==> src/rtl/caesar_step_sequencer_pkg.sv <==
// Shared constants, FSM encoding and BCD helper for the Caesar step sequencer.
package caesar_step_sequencer_pkg;

  localparam int ALPHA = 26;
  localparam int IDX_W = 5;
  localparam int BCD_W = 4;

  typedef enum logic [2:0] {
    S_IDLE    = 3'd0,
    S_STEP    = 3'd1,
    S_REDUCE  = 3'd2,
    S_CALC    = 3'd3,
    S_CONV1   = 3'd4,
    S_CONV2   = 3'd5,
    S_PRESENT = 3'd6
  } state_t;

  // Partial BCD conversion: tens digit so far plus the remainder still to split.
  typedef struct packed {
    logic [BCD_W-1:0] tens;
    logic [IDX_W-1:0] rem;
  } bcd_t;

  typedef struct packed {
    state_t           state;
    logic             pending;
    logic             first;
    logic [IDX_W-1:0] plain_idx;
  } dbg_t;

  function automatic bcd_t bcd_iter(input bcd_t x);
    bcd_t y;
    y = x;
    if (x.rem >= IDX_W'(10)) begin
      y.rem  = x.rem - IDX_W'(10);
      y.tens = x.tens + BCD_W'(1);
    end
    return y;
  endfunction

endpackage

==> src/rtl/caesar_step_sequencer_if.sv <==
// Digit update bus from the sequencer to the seven-segment display side.
interface caesar_step_sequencer_if;
  import caesar_step_sequencer_pkg::*;

  logic [BCD_W-1:0] plain_tens;
  logic [BCD_W-1:0] plain_ones;
  logic [BCD_W-1:0] cipher_tens;
  logic [BCD_W-1:0] cipher_ones;
  // upd_valid rises with a complete digit set and stays high, with the digits
  // frozen, until a posedge where upd_ready is also high; that edge transfers it.
  logic             upd_valid;
  logic             upd_ready;

  modport master (
    output plain_tens, plain_ones, cipher_tens, cipher_ones, upd_valid,
    input  upd_ready
  );

  modport slave (
    input  plain_tens, plain_ones, cipher_tens, cipher_ones, upd_valid,
    output upd_ready
  );
endinterface

==> src/rtl/caesar_step_sequencer_shift_alu.sv <==
// Combinational modulo-ALPHA shift of a letter index by a reduced key.
module caesar_shift_alu
  import caesar_step_sequencer_pkg::*;
(
  input  logic [IDX_W-1:0] plain,
  input  logic [IDX_W-1:0] key_r,
  input  logic             enc,
  output logic [IDX_W-1:0] s
);

  logic [IDX_W:0] w_sum;
  logic [IDX_W:0] w_diff;
  logic [IDX_W:0] w_res;

  assign w_sum  = {1'b0, plain} + {1'b0, key_r};
  assign w_diff = {1'b0, plain} - {1'b0, key_r};

  // Both operands are below ALPHA, so a single correction brings the result in range.
  always_comb begin
    w_res = w_sum;
    if (enc) begin
      if (w_sum >= (IDX_W+1)'(ALPHA)) w_res = w_sum - (IDX_W+1)'(ALPHA);
    end else begin
      w_res = w_diff;
      if (w_diff[IDX_W]) w_res = w_diff + (IDX_W+1)'(ALPHA);
    end
  end

  assign s = w_res[IDX_W-1:0];

endmodule

==> src/rtl/caesar_step_sequencer.sv <==
// Steps the plaintext letter on each tick, shifts it by the key and presents
// BCD digits of both indices to the display through a valid/ready update.
module caesar_step_sequencer
  import caesar_step_sequencer_pkg::*;
(
  input  logic                    CLOCK_50,
  input  logic                    rst,
  input  logic                    tick,
  input  logic                    run,
  input  logic                    ENCRYPT,
  input  logic [IDX_W-1:0]        key,
  caesar_step_sequencer_if.master upd,
  output logic                    wrap,
  output logic                    overrun,
  output dbg_t                    dbg
);

  state_t           r_state, w_next;
  logic             r_pending, r_overrun, r_first, r_wrap, r_enc, r_valid;
  logic [IDX_W-1:0] r_plain, r_key, w_s;
  bcd_t             r_p, r_c, w_p_next, w_c_next;
  logic [BCD_W-1:0] r_pt, r_po, r_ct, r_co;
  logic             w_start, w_tick_busy;

  caesar_shift_alu u_alu (
    .plain (r_plain),
    .key_r (r_key),
    .enc   (r_enc),
    .s     (w_s)
  );

  assign w_p_next    = bcd_iter(r_p);
  assign w_c_next    = bcd_iter(r_c);
  assign w_start     = (tick && run) || r_pending;
  assign w_tick_busy = tick && run && (r_state != S_IDLE);

  always_comb begin
    w_next = r_state;
    case (r_state)
      S_IDLE:    if (w_start) w_next = S_STEP;
      S_STEP:    w_next = S_REDUCE;
      S_REDUCE:  w_next = S_CALC;
      S_CALC:    w_next = S_CONV1;
      S_CONV1:   w_next = S_CONV2;
      S_CONV2:   w_next = S_PRESENT;
      S_PRESENT: if (upd.upd_ready) w_next = S_IDLE;
      default:   w_next = S_IDLE;
    endcase
  end

  always_ff @(posedge CLOCK_50) begin
    if (rst) begin
      r_state   <= S_IDLE;
      r_pending <= 1'b0;
      r_overrun <= 1'b0;
      r_first   <= 1'b1;
      r_wrap    <= 1'b0;
      r_enc     <= 1'b0;
      r_valid   <= 1'b0;
      r_plain   <= '0;
      r_key     <= '0;
      r_p       <= '0;
      r_c       <= '0;
      r_pt      <= '0;
      r_po      <= '0;
      r_ct      <= '0;
      r_co      <= '0;
    end else begin
      r_state <= w_next;
      r_wrap  <= 1'b0;
      // A tick arriving while busy is remembered once; a second one is lost.
      if (r_state == S_IDLE && w_start) r_pending <= 1'b0;
      else if (w_tick_busy) begin
        if (r_pending) r_overrun <= 1'b1;
        else           r_pending <= 1'b1;
      end
      case (r_state)
        S_STEP: begin
          r_key <= key;
          r_enc <= ENCRYPT;
          if (r_first) begin
            r_first <= 1'b0;
            r_plain <= '0;
          end else if (r_plain == IDX_W'(ALPHA-1)) begin
            r_plain <= '0;
            r_wrap  <= 1'b1;
          end else begin
            r_plain <= r_plain + IDX_W'(1);
          end
        end
        S_REDUCE: if (r_key >= IDX_W'(ALPHA)) r_key <= r_key - IDX_W'(ALPHA);
        S_CALC: begin
          r_p <= '{tens: '0, rem: r_plain};
          r_c <= '{tens: '0, rem: w_s};
        end
        S_CONV1: begin
          r_p <= w_p_next;
          r_c <= w_c_next;
        end
        S_CONV2: begin
          // Final iteration lands straight in the output registers with valid.
          r_p     <= w_p_next;
          r_c     <= w_c_next;
          r_pt    <= w_p_next.tens;
          r_po    <= w_p_next.rem[BCD_W-1:0];
          r_ct    <= w_c_next.tens;
          r_co    <= w_c_next.rem[BCD_W-1:0];
          r_valid <= 1'b1;
        end
        S_PRESENT: if (upd.upd_ready) r_valid <= 1'b0;
        default: ;
      endcase
    end
  end

  assign upd.plain_tens  = r_pt;
  assign upd.plain_ones  = r_po;
  assign upd.cipher_tens = r_ct;
  assign upd.cipher_ones = r_co;
  assign upd.upd_valid   = r_valid;
  assign wrap            = r_wrap;
  assign overrun         = r_overrun;
  assign dbg             = '{state: r_state, pending: r_pending, first: r_first,
                             plain_idx: r_plain};

endmodule

==> src/flat_wrapper.sv <==
// flat-port wrapper written by rule: the top's interface ports become plain ports
module caesar_step_sequencer_flat import caesar_step_sequencer_pkg::*;
  (CLOCK_50, rst, tick, run, ENCRYPT, key, wrap, overrun, dbg, upd_plain_tens, upd_plain_ones, upd_cipher_tens, upd_cipher_ones, upd_upd_valid, upd_upd_ready);
  caesar_step_sequencer_if upd_i ();
  input  logic CLOCK_50;
  input  logic rst;
  input  logic tick;
  input  logic run;
  input  logic ENCRYPT;
  input  logic [IDX_W-1:0] key;
  output logic wrap;
  output logic overrun;
  output dbg_t dbg;
  output wire logic [$bits(upd_i.plain_tens)-1:0] upd_plain_tens;
  output wire logic [$bits(upd_i.plain_ones)-1:0] upd_plain_ones;
  output wire logic [$bits(upd_i.cipher_tens)-1:0] upd_cipher_tens;
  output wire logic [$bits(upd_i.cipher_ones)-1:0] upd_cipher_ones;
  output wire logic [$bits(upd_i.upd_valid)-1:0] upd_upd_valid;
  input wire logic [$bits(upd_i.upd_ready)-1:0] upd_upd_ready;
  assign upd_plain_tens = upd_i.plain_tens;
  assign upd_plain_ones = upd_i.plain_ones;
  assign upd_cipher_tens = upd_i.cipher_tens;
  assign upd_cipher_ones = upd_i.cipher_ones;
  assign upd_upd_valid = upd_i.upd_valid;
  assign upd_i.upd_ready = upd_upd_ready;
  caesar_step_sequencer u_core (.CLOCK_50(CLOCK_50), .rst(rst), .tick(tick), .run(run), .ENCRYPT(ENCRYPT), .key(key), .upd(upd_i), .wrap(wrap), .overrun(overrun), .dbg(dbg));
endmodule
==> config.mk <==
export PLATFORM = ihp-sg13g2
export DESIGN_NAME = caesar_step_sequencer_flat
export DESIGN_NICKNAME = d
export VERILOG_FILES = /design/src/rtl/caesar_step_sequencer_pkg.sv /design/src/rtl/caesar_step_sequencer_if.sv /design/src/rtl/caesar_step_sequencer_shift_alu.sv /design/src/rtl/caesar_step_sequencer.sv /design/src/flat_wrapper.sv
export SDC_FILE = /design/constraint.sdc
export NUM_CORES = 1
export LEC_CHECK = 0
export BUFFER_PORTS_ARGS = -buffer_cell sg13g2_buf_2
export CAP_MARGIN = 20
export CORE_UTILIZATION = 35
export DETAILED_ROUTE_END_ITERATION = 8
export MAX_ROUTING_LAYER = Metal4
export PLACE_DENSITY = 0.61
export SYNTH_ARGS = -nofsm -noshare
export SYNTH_HDL_FRONTEND = slang
export SYNTH_SLANG_ARGS = --single-unit
==> constraint.sdc <==
create_clock -name CLOCK_50 -period 1.6 [get_ports CLOCK_50]
set_clock_uncertainty 0.05 [all_clocks]
set_input_delay 0.32 -clock CLOCK_50 [delete_from_list [all_inputs] [get_ports CLOCK_50]]
set_output_delay 0.32 -clock CLOCK_50 [all_outputs]
set_load 0.02 [all_outputs]
* After elaboration in Yosys (flattened, before gate mapping)
Cells that the tools add are included.
Word-level totals: flip-flop bits (word level) 53, latch bits 0, memory bits (writable) 0, ROM bits 0, input bits 11, output and inout bits 29, logic and storage cells 82, memories 0
Cells by class: add/sub/neg operators 10, $mul 0, div/mod/pow operators 0, order comparisons 4, eq/ne operators 12, shifts and indexed selects 0, mux-type cells 17, bitwise logic cells 2, reduce and logical (&&, ||, !) cells 18
Operators by type and width (number):
- one-hot mux 9 bit (2 select lines) | 2
- 2-to-1 mux 5 bit | 6
- one-hot mux 3 bit (7 select lines) | 1
- 2-to-1 mux 9 bit | 2
- >= comparator 5 x 4 -> 1 bit, second input constant | 2
- one-hot mux 5 bit (2 select lines) | 1
- AND reduction 2 bit | 5
- subtractor 5 x 4 -> 5 bit, second input constant | 2
- subtractor 5 bit, second input constant | 2
- equality test 3 bit, second input constant | 3
- adder 4 x 1 -> 4 bit, second input constant | 2
- inequality test 2 x 1 -> 1 bit, second input constant | 4
- adder 5 x 5 -> 6 bit | 1
- equality test 3 x 2 -> 1 bit, second input constant | 2
- >= comparator 6 x 5 -> 1 bit, second input constant | 1
- 2-to-1 mux 3 bit | 2
- nonzero test 2 bit | 3
- subtractor 5 x 5 -> 6 bit | 1
- adder 5 x 1 -> 5 bit, second input constant | 1
- adder 5 bit, second input constant | 1
- equality test 5 bit, second input constant | 1
- >= comparator 5 bit, second input constant | 1
- OR reduction 2 bit | 2
- equality test 3 x 1 -> 1 bit, second input constant | 1
- other kinds (10) | 14

* Longest topological paths before layout
Gate-level depths: netlist of run 1.
word-level depth 5, mapped depth 11, gate-level depth less buffers 8

* By module
Synthesis of run 1 repeated with hierarchy kept, for this count alone.
Second synthesis, totals: cell total of the unflattened synthesis 479, area, all modules 6807.3 um2
Modules (own cells, without submodules):
- caesar_step_sequencer | instances 1, cells each 328, area an instance 5245.2 um2, seq. area each 2596.4 um2
- caesar_shift_alu | instances 1, cells each 151, area an instance 1562.0 um2, seq. area each 0.0 um2

* Worst setup path after synthesis of run 1
Ideal clock, no wire load.
path kind flip-flop to flip-flop, from register u_core.r_plain[1], to register u_core.r_c[2] (netlist name), library setup time 0.119 ns, data arrival time 1.442 ns, required time 1.431 ns, setup slack -0.011 ns, cell stages (with the launch flop) 11, path buffers 2, period minus slack after synthesis 1.611 ns, cells stage by stage dfrbpq_1 > buf_8 > and3_1 > buf_8 > o21ai_1 > a21o_1 > a22oi_1 > mux2_1 > a22oi_1 > mux2_1 > or2_1
Between the ends: word-level cells in the longest chain between the ends 5, elaborated cells between the ends (all ways) 9, those cells by class add/sub (4); order compare (1); mux (4)
RTL lines:
- from (decl) | RTL line caesar_step_sequencer.sv:20 | logic [IDX_W-1:0] r_plain, r_key, w_s;
- from (signal assigned) | RTL line caesar_step_sequencer.sv:88 | r_plain <= r_plain + IDX_W'(1);
- subtractor 5 x 5 -> 6 bit or adder 5 x 5 -> 6 bit (tied branches) | RTL line caesar_step_sequencer_shift_alu.sv:16, caesar_step_sequencer_shift_alu.sv:15
- adder 5 bit (tied with other cells) | RTL line caesar_step_sequencer_shift_alu.sv:25 | if (w_diff[IDX_W]) w_res = w_diff + (IDX_W+1)'(ALPHA);
- 2-to-1 mux 5 bit (on tied branches) | RTL line caesar_step_sequencer_shift_alu.sv:25, caesar_step_sequencer_shift_alu.sv:22
- 2-to-1 mux 5 bit * | RTL line caesar_step_sequencer_shift_alu.sv:21 | if (enc) begin
- one-hot mux 9 bit (2 select lines) * | RTL line caesar_step_sequencer.sv:77 | case (r_state)
- to (signal assigned) | RTL line caesar_step_sequencer.sv:94 | r_c <= '{tens: '0, rem: w_s};
- to (signal assigned) | RTL line caesar_step_sequencer.sv:98 | r_c <= w_c_next;
- to (signal assigned) | RTL line caesar_step_sequencer.sv:103 | r_c <= w_c_next;
- to (decl) | RTL line caesar_step_sequencer.sv:21 | bcd_t r_p, r_c, w_p_next, w_c_next;
Mark *: on every way between the ends. The rest lies on a longest branch, timed or not. A chain may end at the register's enable or synchronous reset.

* Worst setup path in the final report of run 1
from register u_core.r_plain[0], to register u_core.r_c[1] (netlist name)
The elaborated chain is that of the path after synthesis.

==> qor.yml, run 1 <==
post-route-period-util_pct: 98.77
cp.required_ns: 1.68
clock_latency_ns: 0.24
p_per_area_nw_per_um2: 364.5
drv_fanout: 0
grt_max_degree: 9
wirelength_um: 12840
via_count: 3438
clk_pin_slew_worst_paths_ns: 0.06
grt_pass1_vias: 3469
die_w_um: 171.4
arrival_ns: 1.66
most-common-layout-cells: "74 x nor2_1, 62 x buf_1, 53 x tiehi"
layout_commonest_cell: "nor2_1"
maxCapViolations: 0
hold_path.class: "primary input to flip-flop"
fin_tns_setup_ns: 0
dr.pass1.iters: 4
ant_nets: 0
grt_util_all_layers_pct: 8.495
root_buffer: "buf_4"
cts.sinks: 53
dp.final_hpwl_um: 10080
avgViaCountPerCell: 5.788
drtIter0Drc: 205
drive_above_1_share_pct: 11.28
cts_buffers: 9
regArea_um2: 2604
gp_congestion: 0.6062
holdWs_ns: 0.1922
crit_fanout: 6
tightest_slew_ns: 0.2692
drc_errors: 0
worst_slack_ns: 0.01960
synthesis.instances: 470
die_height_um: 171.4
rows: 35
n_fill_cell: 1166
max_slew_margin_pct: 89.26
grt_setup_unrepaired: "yes"
io_pins: 40
fmax_mhz: 632.8
pre_cts_ws_ns: 0.02085
yosys.area.top_type: "dfrbpq_1"
numPortBuffers: 39
period_minus_slack_ns: 1.580
synthDistinctLibCells: 33
final-hold-violation-count: 0
grt_first_pass_wirelength_um: 21040
routedWlPerCell_um: 21.61
end_kind: "flip-flop"
cp-start-kind: "flip-flop"
ctsHtreeMaxLevel: 3
multiInputGateArea_um2: 3371
synthTopCellsByArea: "dfrbpq_1 40%, nor2_1 8.4%, a21oi_1 7.1%"
fp.dieArea_um2: 29370
synth-seq-cells: 53
setup_viol: 0
path_class: "flip-flop to flip-flop"
antenna_found_initial: 0
cts_tree: "built"
nWellTaps: 0
finalMaxSlewViolations: 0
ys.flop_type: "dfrbpq_1"
fin_nets: 600
status: "completed"
core_region_area_um2: 17970
grt.overflow.total: 0
synth_top_area_share_pct: 39.90
avgSynthCellArea_um2: 13.85
totalPowerFinal_mw: 2.725
leakage_nw: 677.4
start_util_pct: 36.21
n_antenna_cell: 0
synth-seq-area-share_pct: 39.90
clockBufferDepth: 2
synth.cell_area_um2: 6508
max-vdd-ir-drop_mv: 6.823
areaGrowthSynthToFinish_pct: 14.86
yosys_warnings: 1
-- critical path, cell delays in order, from the launching register on --
cell	delay [ns]
dfrbpq_2	0.23
buf_8	0.08
nor2b_2	0.04
a21o_1	0.12
a221oi_1	0.24
a221oi_1	0.14
or2_1	0.14
a221oi_1	0.18
mux2_1	0.20
nor2_1	0.05
-- timing repair --
action | in CTS | in global routing
gates resized for setup | 0 | 13
setup buffers | 0 | 3
hold buffers | 0 | 0
endpoints found under the setup margin | 0 | 4
-- cell families after synthesis --
| family | after synthesis | synth area share [%] |
|---|---|---|
| compound gates | 113 | 17.47 |
| xor+xnor | 18 | 4.015 |
| buf+inv | 61 | 8.504 |
| flops | 53 | 39.90 |
| mux | 5 | 1.394 |
| other cells | 1 | 0.1115 |
| simple gates | 219 | 28.61 |
-- area by class of cell --
class / count / share of cell area [%]
multi-input cells: 355 / 45.10
flip-flops and latches: 53 / 34.83
repair buffers: 104 / 11.60
tie cells: 53 / 5.146
clock buffers: 13 / 2.136
inverters: 13 / 0.9709
clock inverters: 3 / 0.2184
-- report_power, final --
part	total, mW	switching, mW	internal (mW)
Clock	0.577	0.334	0.242
Sequential	1.84	0.0230	1.82
Combinational	0.310	0.188	0.122
-- state kept, by name (all words and copies together), names as in the netlist, 3 cells and up --
| register | count |
|---|---|
| u_core.upd.plain_tens | 4 |
| u_core.r_key | 5 |
| u_core.upd.cipher_tens | 4 |
| u_core.r_p | 9 |
| u_core.r_state | 3 |
| u_core.upd.plain_ones | 4 |
| u_core.r_c | 9 |
| u_core.r_plain | 5 |
| u_core.upd.cipher_ones | 4 |
-- per-layer routing --
metal   wire length (um)  up-vias  track usage, %
Metal2              6831     1535           15.42
Metal5                 0        -               -
Metal4               373        0               0
Metal1                 -     1832               -
Metal3              5632       71           9.714
-- cells in the mapped netlist (5+ instances only) --
master,number
xnor2_1,11
a221oi_1,9
nor4_1,6
buf_2,9
nand3_1,8
nor3_1,24
nand3b_1,5
inv_1,13
nand2_1,49
o21ai_1,27
buf_1,32
and2_1,17
dfrbpq_1,53
nand2b_1,9
a22oi_1,17
a21o_1,9
mux2_1,5
nor2b_1,5
a21oi_1,51
nor2_1,75
xor2_1,7
-- metrics by stage --
stage               util, %  area (um2)  instances
finish                41.60        7475        594
global route          41.60        7475        594
CTS                   41.12        7390        591
detailed placement    40.14        7214        575
global placement      40.14        7214        575
floorplan                 -        6887        522
-- path summary, 6_finish.rpt --
kind	from	cells past startpoint	slack, ns	to
setup reg to reg	u_core.r_plain[0]$_SDFFE_PP0P_	9	0.02	u_core.r_c[1]$_SDFFE_PP0P_
setup / recovery	u_core.r_plain[0]$_SDFFE_PP0P_	9	0.02	u_core.r_c[1]$_SDFFE_PP0P_
hold reg to reg	u_core.upd.cipher_ones[1]$_SDFFE_PP0P_	2	0.25	u_core.upd.cipher_ones[1]$_SDFFE_PP0P_
hold / removal	ENCRYPT	3	0.19	u_core.r_enc$_SDFFE_PP0P_
(Power assumes the default switching activity.)
==> run 2: changes to the inputs <==
- CTS_BUF_LIST: unset -> sg13g2_buf_16
- CTS_CLUSTER_DIAMETER: unset -> 100
==> run 2 against run 1 <==
Sequential power about the same. Power rose by 26%. Highest routed layer unchanged. Cell area up 3.9%. Largest cell class unchanged. Maximum frequency shrank 0.27%. Die area stayed put. Flip-flop and latch count did not move. Utilization increased by 1.6 points. Combinational power barely moved. Critical endpoint unchanged. First-iteration DRC count decreased by 2.4%. Routed wire length up 0.99%.
==> qor.yml, run 2 (synthesis gave the netlist of run 1 again) <==
status: "completed"
cp.required_ns: 1.60  # -0.08 ns
tightest_slew_ns: 0.2730  # +0.003805 ns
finalInstanceArea_um2: 7766  # +3.9%
root_buffer: "buf_16"
path_class: "flip-flop to flip-flop"
io_pins: 40  # unchanged
most-common-layout-cells: "74 x nor2_1, 60 x buf_1, 53 x tiehi"
p_per_area_nw_per_um2: 441.4  # +21%
routedWlPerCell_um: 21.75  # +0.65%
cp_top_family: "compound AO/OA/AOI/OAI gates"
worst_path_max_delay_cell: "a221oi_1"
maxCapViolations: 0  # unchanged
fin_tns_setup_ns: 0  # unchanged
max-vdd-ir-drop_mv: 10.94  # +60%
grt_pass1_vias: 3471  # +0.058%
nWellTaps: 0  # unchanged
grt.overflow.total: 0  # unchanged
dpl_cell_area_um2: 7214  # unchanged
fp.dieArea_um2: 29370  # unchanged
cts_tree: "built"
period_minus_slack_ns: 1.585  # +0.004250 ns
crit_chain: "buf_8 > nor2b_2 > buf_8 > o21ai_1 > a21o_1 > a221oi_1 > nor4_1 > a221oi_1 > mux2_1 > nor2_1"
hold_buffers: 0  # unchanged
die_height_um: 171.4  # unchanged
layout_commonest_cell: "nor2_1"
drive_above_1_share_pct: 11.24  # -0.038 points
start_util_pct: 36.21  # unchanged
grt_max_degree: 9  # unchanged
core_region_area_um2: 17970  # unchanged
post-route-period-util_pct: 99.04  # +0.27 points
cp-start-kind: "flip-flop"
cts_buffers: 9  # unchanged
crit_buf_inv: 2  # +1
clk_pin_slew_worst_paths_ns: 0.03  # -0.03 ns
drc_errors: 0  # unchanged
via_count: 3427  # -0.32%
fin_nets: 602  # +0.33%
die_w_um: 171.4  # unchanged
max_slew_margin_pct: 89.11  # -0.15 points
grt_first_pass_wirelength_um: 21100  # +0.28%
grt_util_all_layers_pct: 8.552  # +0.057 points
dr.pass1.iters: 4  # unchanged
cts.sinks: 53  # unchanged
critPathMaxStageDelay_ns: 0.25  # about the same
drtIter0Drc: 200  # -2.4%
rows: 35  # unchanged
avgViaCountPerCell: 5.750  # -0.65%
pre_cts_ws_ns: 0.02085  # unchanged
gp_congestion: 0.6062  # unchanged
end_kind: "flip-flop"
setup_viol: 0  # unchanged
worst_slack_ns: 0.01535  # -0.004250 ns
crit_fanout: 6  # unchanged
hold_path.class: "flip-flop to flip-flop"
leakage_nw: 669.6  # -1.2%
ant_nets: 0  # unchanged
reg_top3: "u_core.r_c: 9 flops, u_core.r_p: 9 flops"
fmax_mhz: 631.1  # -0.27%
antenna_found_initial: 0  # unchanged
finalMaxSlewViolations: 0  # unchanged
dp.final_hpwl_um: 10080  # unchanged
utilization_pct: 43.21  # +1.6 points
wirelength_um: 12970  # +0.99%
clock_latency_ns: 0.17  # -0.07 ns
numPortBuffers: 39  # unchanged
areaGrowthSynthToFinish_pct: 19.32
drv_fanout: 0  # unchanged
ctsHtreeMaxLevel: 3  # unchanged
clockBufferDepth: 2  # unchanged
grt_setup_unrepaired: "yes"
n_antenna_cell: 0  # unchanged
final-hold-violation-count: 0  # unchanged
arrival_ns: 1.58  # -0.08 ns
run 2: worst min-delay path, cell delays in order (launching register included):
cell and delay [ns]:
dfrbpq_1 0.17, nand2_1 0.03, a21oi_1 0.05
run 2: report_power, final:
part | internal (mW) | switching (mW)
logic | 0.123 | 0.188
registers | 1.83 | 0.0228
clock network | 0.832 | 0.430
total | 2.79 | 0.641
run 2: cell type report:
cell class | count | area [um2]
Tie cell | 53 | 384.7
Timing Repair Buffer | 106 | 887.2
Sequential cell | 53 | 2604
Clock buffer | 9 | 408.2
Clock inverter | 7 | 38.10
Inverter | 13 | 72.58
Fill cell | 1141 | 10210
Multi-Input combinational cell | 355 | 3371
run 2: path summary, 6_finish.rpt:
path / start / endpoint / slack, ns / cells past startpoint
worst min register to register: u_core.upd.cipher_ones[1]$_SDFFE_PP0P_ / u_core.upd.cipher_ones[1]$_SDFFE_PP0P_ / 0.24 / 2
worst max-delay path: u_core.r_plain[0]$_SDFFE_PP0P_ / u_core.r_c[1]$_SDFFE_PP0P_ / 0.02 / 10
worst max register to register: u_core.r_plain[0]$_SDFFE_PP0P_ / u_core.r_c[1]$_SDFFE_PP0P_ / 0.02 / 10
worst min-delay path: u_core.upd.cipher_ones[1]$_SDFFE_PP0P_ / u_core.upd.cipher_ones[1]$_SDFFE_PP0P_ / 0.24 / 2
run 2: timing repair:
item,4_1_cts,5_1_grt
setup buffers,0,5
gates resized for setup,0,13
endpoints found under the setup margin,0,4
run 2: stage by stage:
step | hold slack (ns) | power (mW) | std cells
floorplan | 0.2233 | 2.089 | 522
global placement | 0.2364 | 2.157 | 575
detailed placement | 0.2410 | 2.163 | 575
CTS | 0.2509 | 3.440 | 591
global route | 0.2608 | 3.545 | 596
finish | 0.2443 | 3.428 | 596
run 2: per-layer routing:
metal	share of wire [%]	track usage (%)	wire, um
Metal2	53	15.53	6875
Metal3	44	9.775	5648
Metal4	3.4	0	441
Metal5	0	-	0
==> run 3: changes to the inputs <==
- CORE_UTILIZATION: 35 -> 54
- GPL_TIMING_DRIVEN: unset -> 0
- PLACE_DENSITY: 0.61 -> 0.85
==> run 3 against run 2 <==
The run now ends with negative setup slack unresolved. Routed wire length rose by 31%. Register-to-register slack worse by 0.07 ns. Cell count is 9.6% higher. Maximum frequency fell by 4.4%. Count of clock-buffer cells in the layout unchanged. Sequential power about the same. Clock power about the same.
==> qor.yml, run 3 (synthesis gave the netlist of run 1 again) <==
max-vdd-ir-drop_mv: 6.600  # -40%
cp.required_ns: 1.60  # about the same
violations: "negative setup slack"
fin_nets: 659  # +9.5%
drv_fanout: 0  # unchanged
ant_nets: 0  # unchanged
totalPowerFinal_mw: 3.496  # +2.0%
clockBufferDepth: 2  # unchanged
drive_above_1_share_pct: 15.16  # +3.9 points
post-route-period-util_pct: 103.6  # +4.6 points
crit_fanout: 5  # -1
most-common-layout-cells: "98 x buf_1, 72 x nor2_1, 54 x buf_2"
fp.dieArea_um2: 20960  # -29%
dp_cells: 587  # +2.1%
end_kind: "flip-flop"
start_util_pct: 56.19  # +20 points
dpl_cell_area_um2: 7428  # +3.0%
gp_congestion: 0.5996  # -1.1%
rows: 28  # -20%
cts_buffers: 9  # unchanged
die_height_um: 144.8  # -16%
crit_path_frequent_cell: "a22oi_1"
routedWlPerCell_um: 26.00  # +20%
drc_errors: 0  # unchanged
numPortBuffers: 38  # -2.6%
cp_top_family: "compound AO/OA/AOI/OAI gates"
hold_buffers: 0  # unchanged
cp.depth: 9  # -1
reg_top3: "u_core.r_c: 9 flops, u_core.r_p: 9 flops"
grt_util_all_layers_pct: 13.92  # +5.4 points
rr_worst_depth: 9  # -1
pre_cts_ws_ns: -0.2997  # -0.3206 ns
finalMaxSlewViolations: 0  # unchanged
grt_max_degree: 9  # unchanged
core_region_area_um2: 11580  # -36%
clock_latency_ns: 0.16  # about the same
max_slew_margin_pct: 89.94  # +0.83 points
fmax_mhz: 603.3  # -4.4%
path_class: "flip-flop to flip-flop"
period_minus_slack_ns: 1.658  # +0.07301 ns
dr.pass1.iters: 5  # +1
layout_commonest_cell: "buf_1"
maxCapViolations: 0  # unchanged
cts_tree: "built"
finalNonFillerCells: 653  # +9.6%
root_buffer: "buf_16"
crit_chain: "buf_2 > a21o_1 > a22oi_1 > a21o_1 > a22oi_1 > mux2_1 > a22oi_1 > mux2_1 > or2_1"
setup_viol: 3  # +3
grt.overflow.total: 0  # unchanged
leakage_nw: 256.8  # -62%
clk_pin_slew_worst_paths_ns: 0.02  # about the same
worst_slack_ns: -0.05766  # -0.07301 ns
grt_first_pass_wirelength_um: 24040  # +14%
nWellTaps: 0  # unchanged
antenna_found_initial: 0  # unchanged
cp-start-kind: "flip-flop"
n_antenna_cell: 0  # unchanged
wirelength_um: 16980  # +31%
final-hold-violation-count: 0  # unchanged
dp.final_hpwl_um: 11510  # +14%
ctsHtreeMaxLevel: 3  # unchanged
grt_setup_unrepaired: "yes"
p_per_area_nw_per_um2: 417.6  # -5.4%
critPathMaxStageDelay_ns: 0.21  # -0.04 ns
via_count: 4150  # +21%
drtIter0Drc: 477  # +140%
hold_path.class: "flip-flop to flip-flop"
die_w_um: 144.8  # -16%
status: "complete, but fails checks"
whs_path_depth: 2  # unchanged
crit_buf_inv: 1  # -1
avgViaCountPerCell: 6.355  # +11%
grt_pass1_vias: 3606  # +3.9%
arrival_ns: 1.66  # +0.08 ns
rrSetupSlack_ns: -0.06  # -0.07 ns
cts.sinks: 53  # unchanged
finalInstanceArea_um2: 8372  # +7.8%
worst_path_max_delay_cell: "dfrbpq_2"
areaGrowthSynthToFinish_pct: 28.63
io_pins: 40  # unchanged
tightest_slew_ns: 0.2522  # -0.02080 ns
run 3: cell types whose count changed in the layout (fill, tap and decap cells not counted), sizes merged:
| cell | before | now |
|---|---|---|
| buf | 115 | 172 |
run 3: per-layer routing:
layer | wire, um | track usage [%]
Metal5 | 0 | -
Metal4 | 2180 | 0.8510
Metal3 | 6649 | 14.32
Metal2 | 8146 | 26.45
run 3: path summary, 6_finish.rpt:
| kind | start | end |
|---|---|---|
| setup / recovery | u_core.r_plain[1]$_SDFFE_PP0P_ | u_core.r_c[2]$_SDFFE_PP0P_ |
| hold / removal | u_core.upd.plain_ones[3]$_SDFFE_PP0P_ | u_core.upd.plain_ones[3]$_SDFFE_PP0P_ |
| setup reg to reg | u_core.r_plain[1]$_SDFFE_PP0P_ | u_core.r_c[2]$_SDFFE_PP0P_ |
| hold reg to reg | u_core.upd.plain_ones[3]$_SDFFE_PP0P_ | u_core.upd.plain_ones[3]$_SDFFE_PP0P_ |
run 3: worst register-to-register path: cells and delay by family, from the launching register on:
kind,cells,stage delay [ns]
AOI/OAI and AO/OA,5,0.67
muxes,2,0.40
DFF,1,0.21
buffers and inverters,1,0.11
and+or+nand+nor,1,0.10
run 3: where the power goes:
group          internal (mW)  total, mW  switching (mW)
registers               1.83       1.85          0.0148
clock network          0.831       1.24           0.410
logic                  0.157      0.408           0.251
run 3: area by class of cell:
class	instances	area (um2)
inverter	13	74.39
multi-input combinational	355	3415
clock inverter	7	38.10
sequential	53	2605
clock buffer	9	408.2
tie	53	384.7
fill	517	3211
buffer	41	368.3
timing repair buffer	122	1078
run 3: what timing repair did:
action,4_1_cts,5_1_grt
setup buffers,20,38
cloned,0,0
setup endpoints to repair,6,17
resized for setup,24,26
pin swaps,13,17
run 3: through the flow:
| step | setup TNS, ns | util (%) | hold slack [ns] |
|---|---|---|---|
| 2_1_floorplan | 0 | - | 0.2233 |
| 3_3_place_gp | -0.1000 | 62.44 | 0.2357 |
| 3_5_place_dp | -0.8721 | 64.13 | 0.2448 |
| 4_1_cts | -0.007140 | 69.25 | 0.2514 |
| 5_1_grt | -0.5143 | 72.27 | 0.2668 |
| 6_report | -0.09678 | 72.27 | 0.2471 |
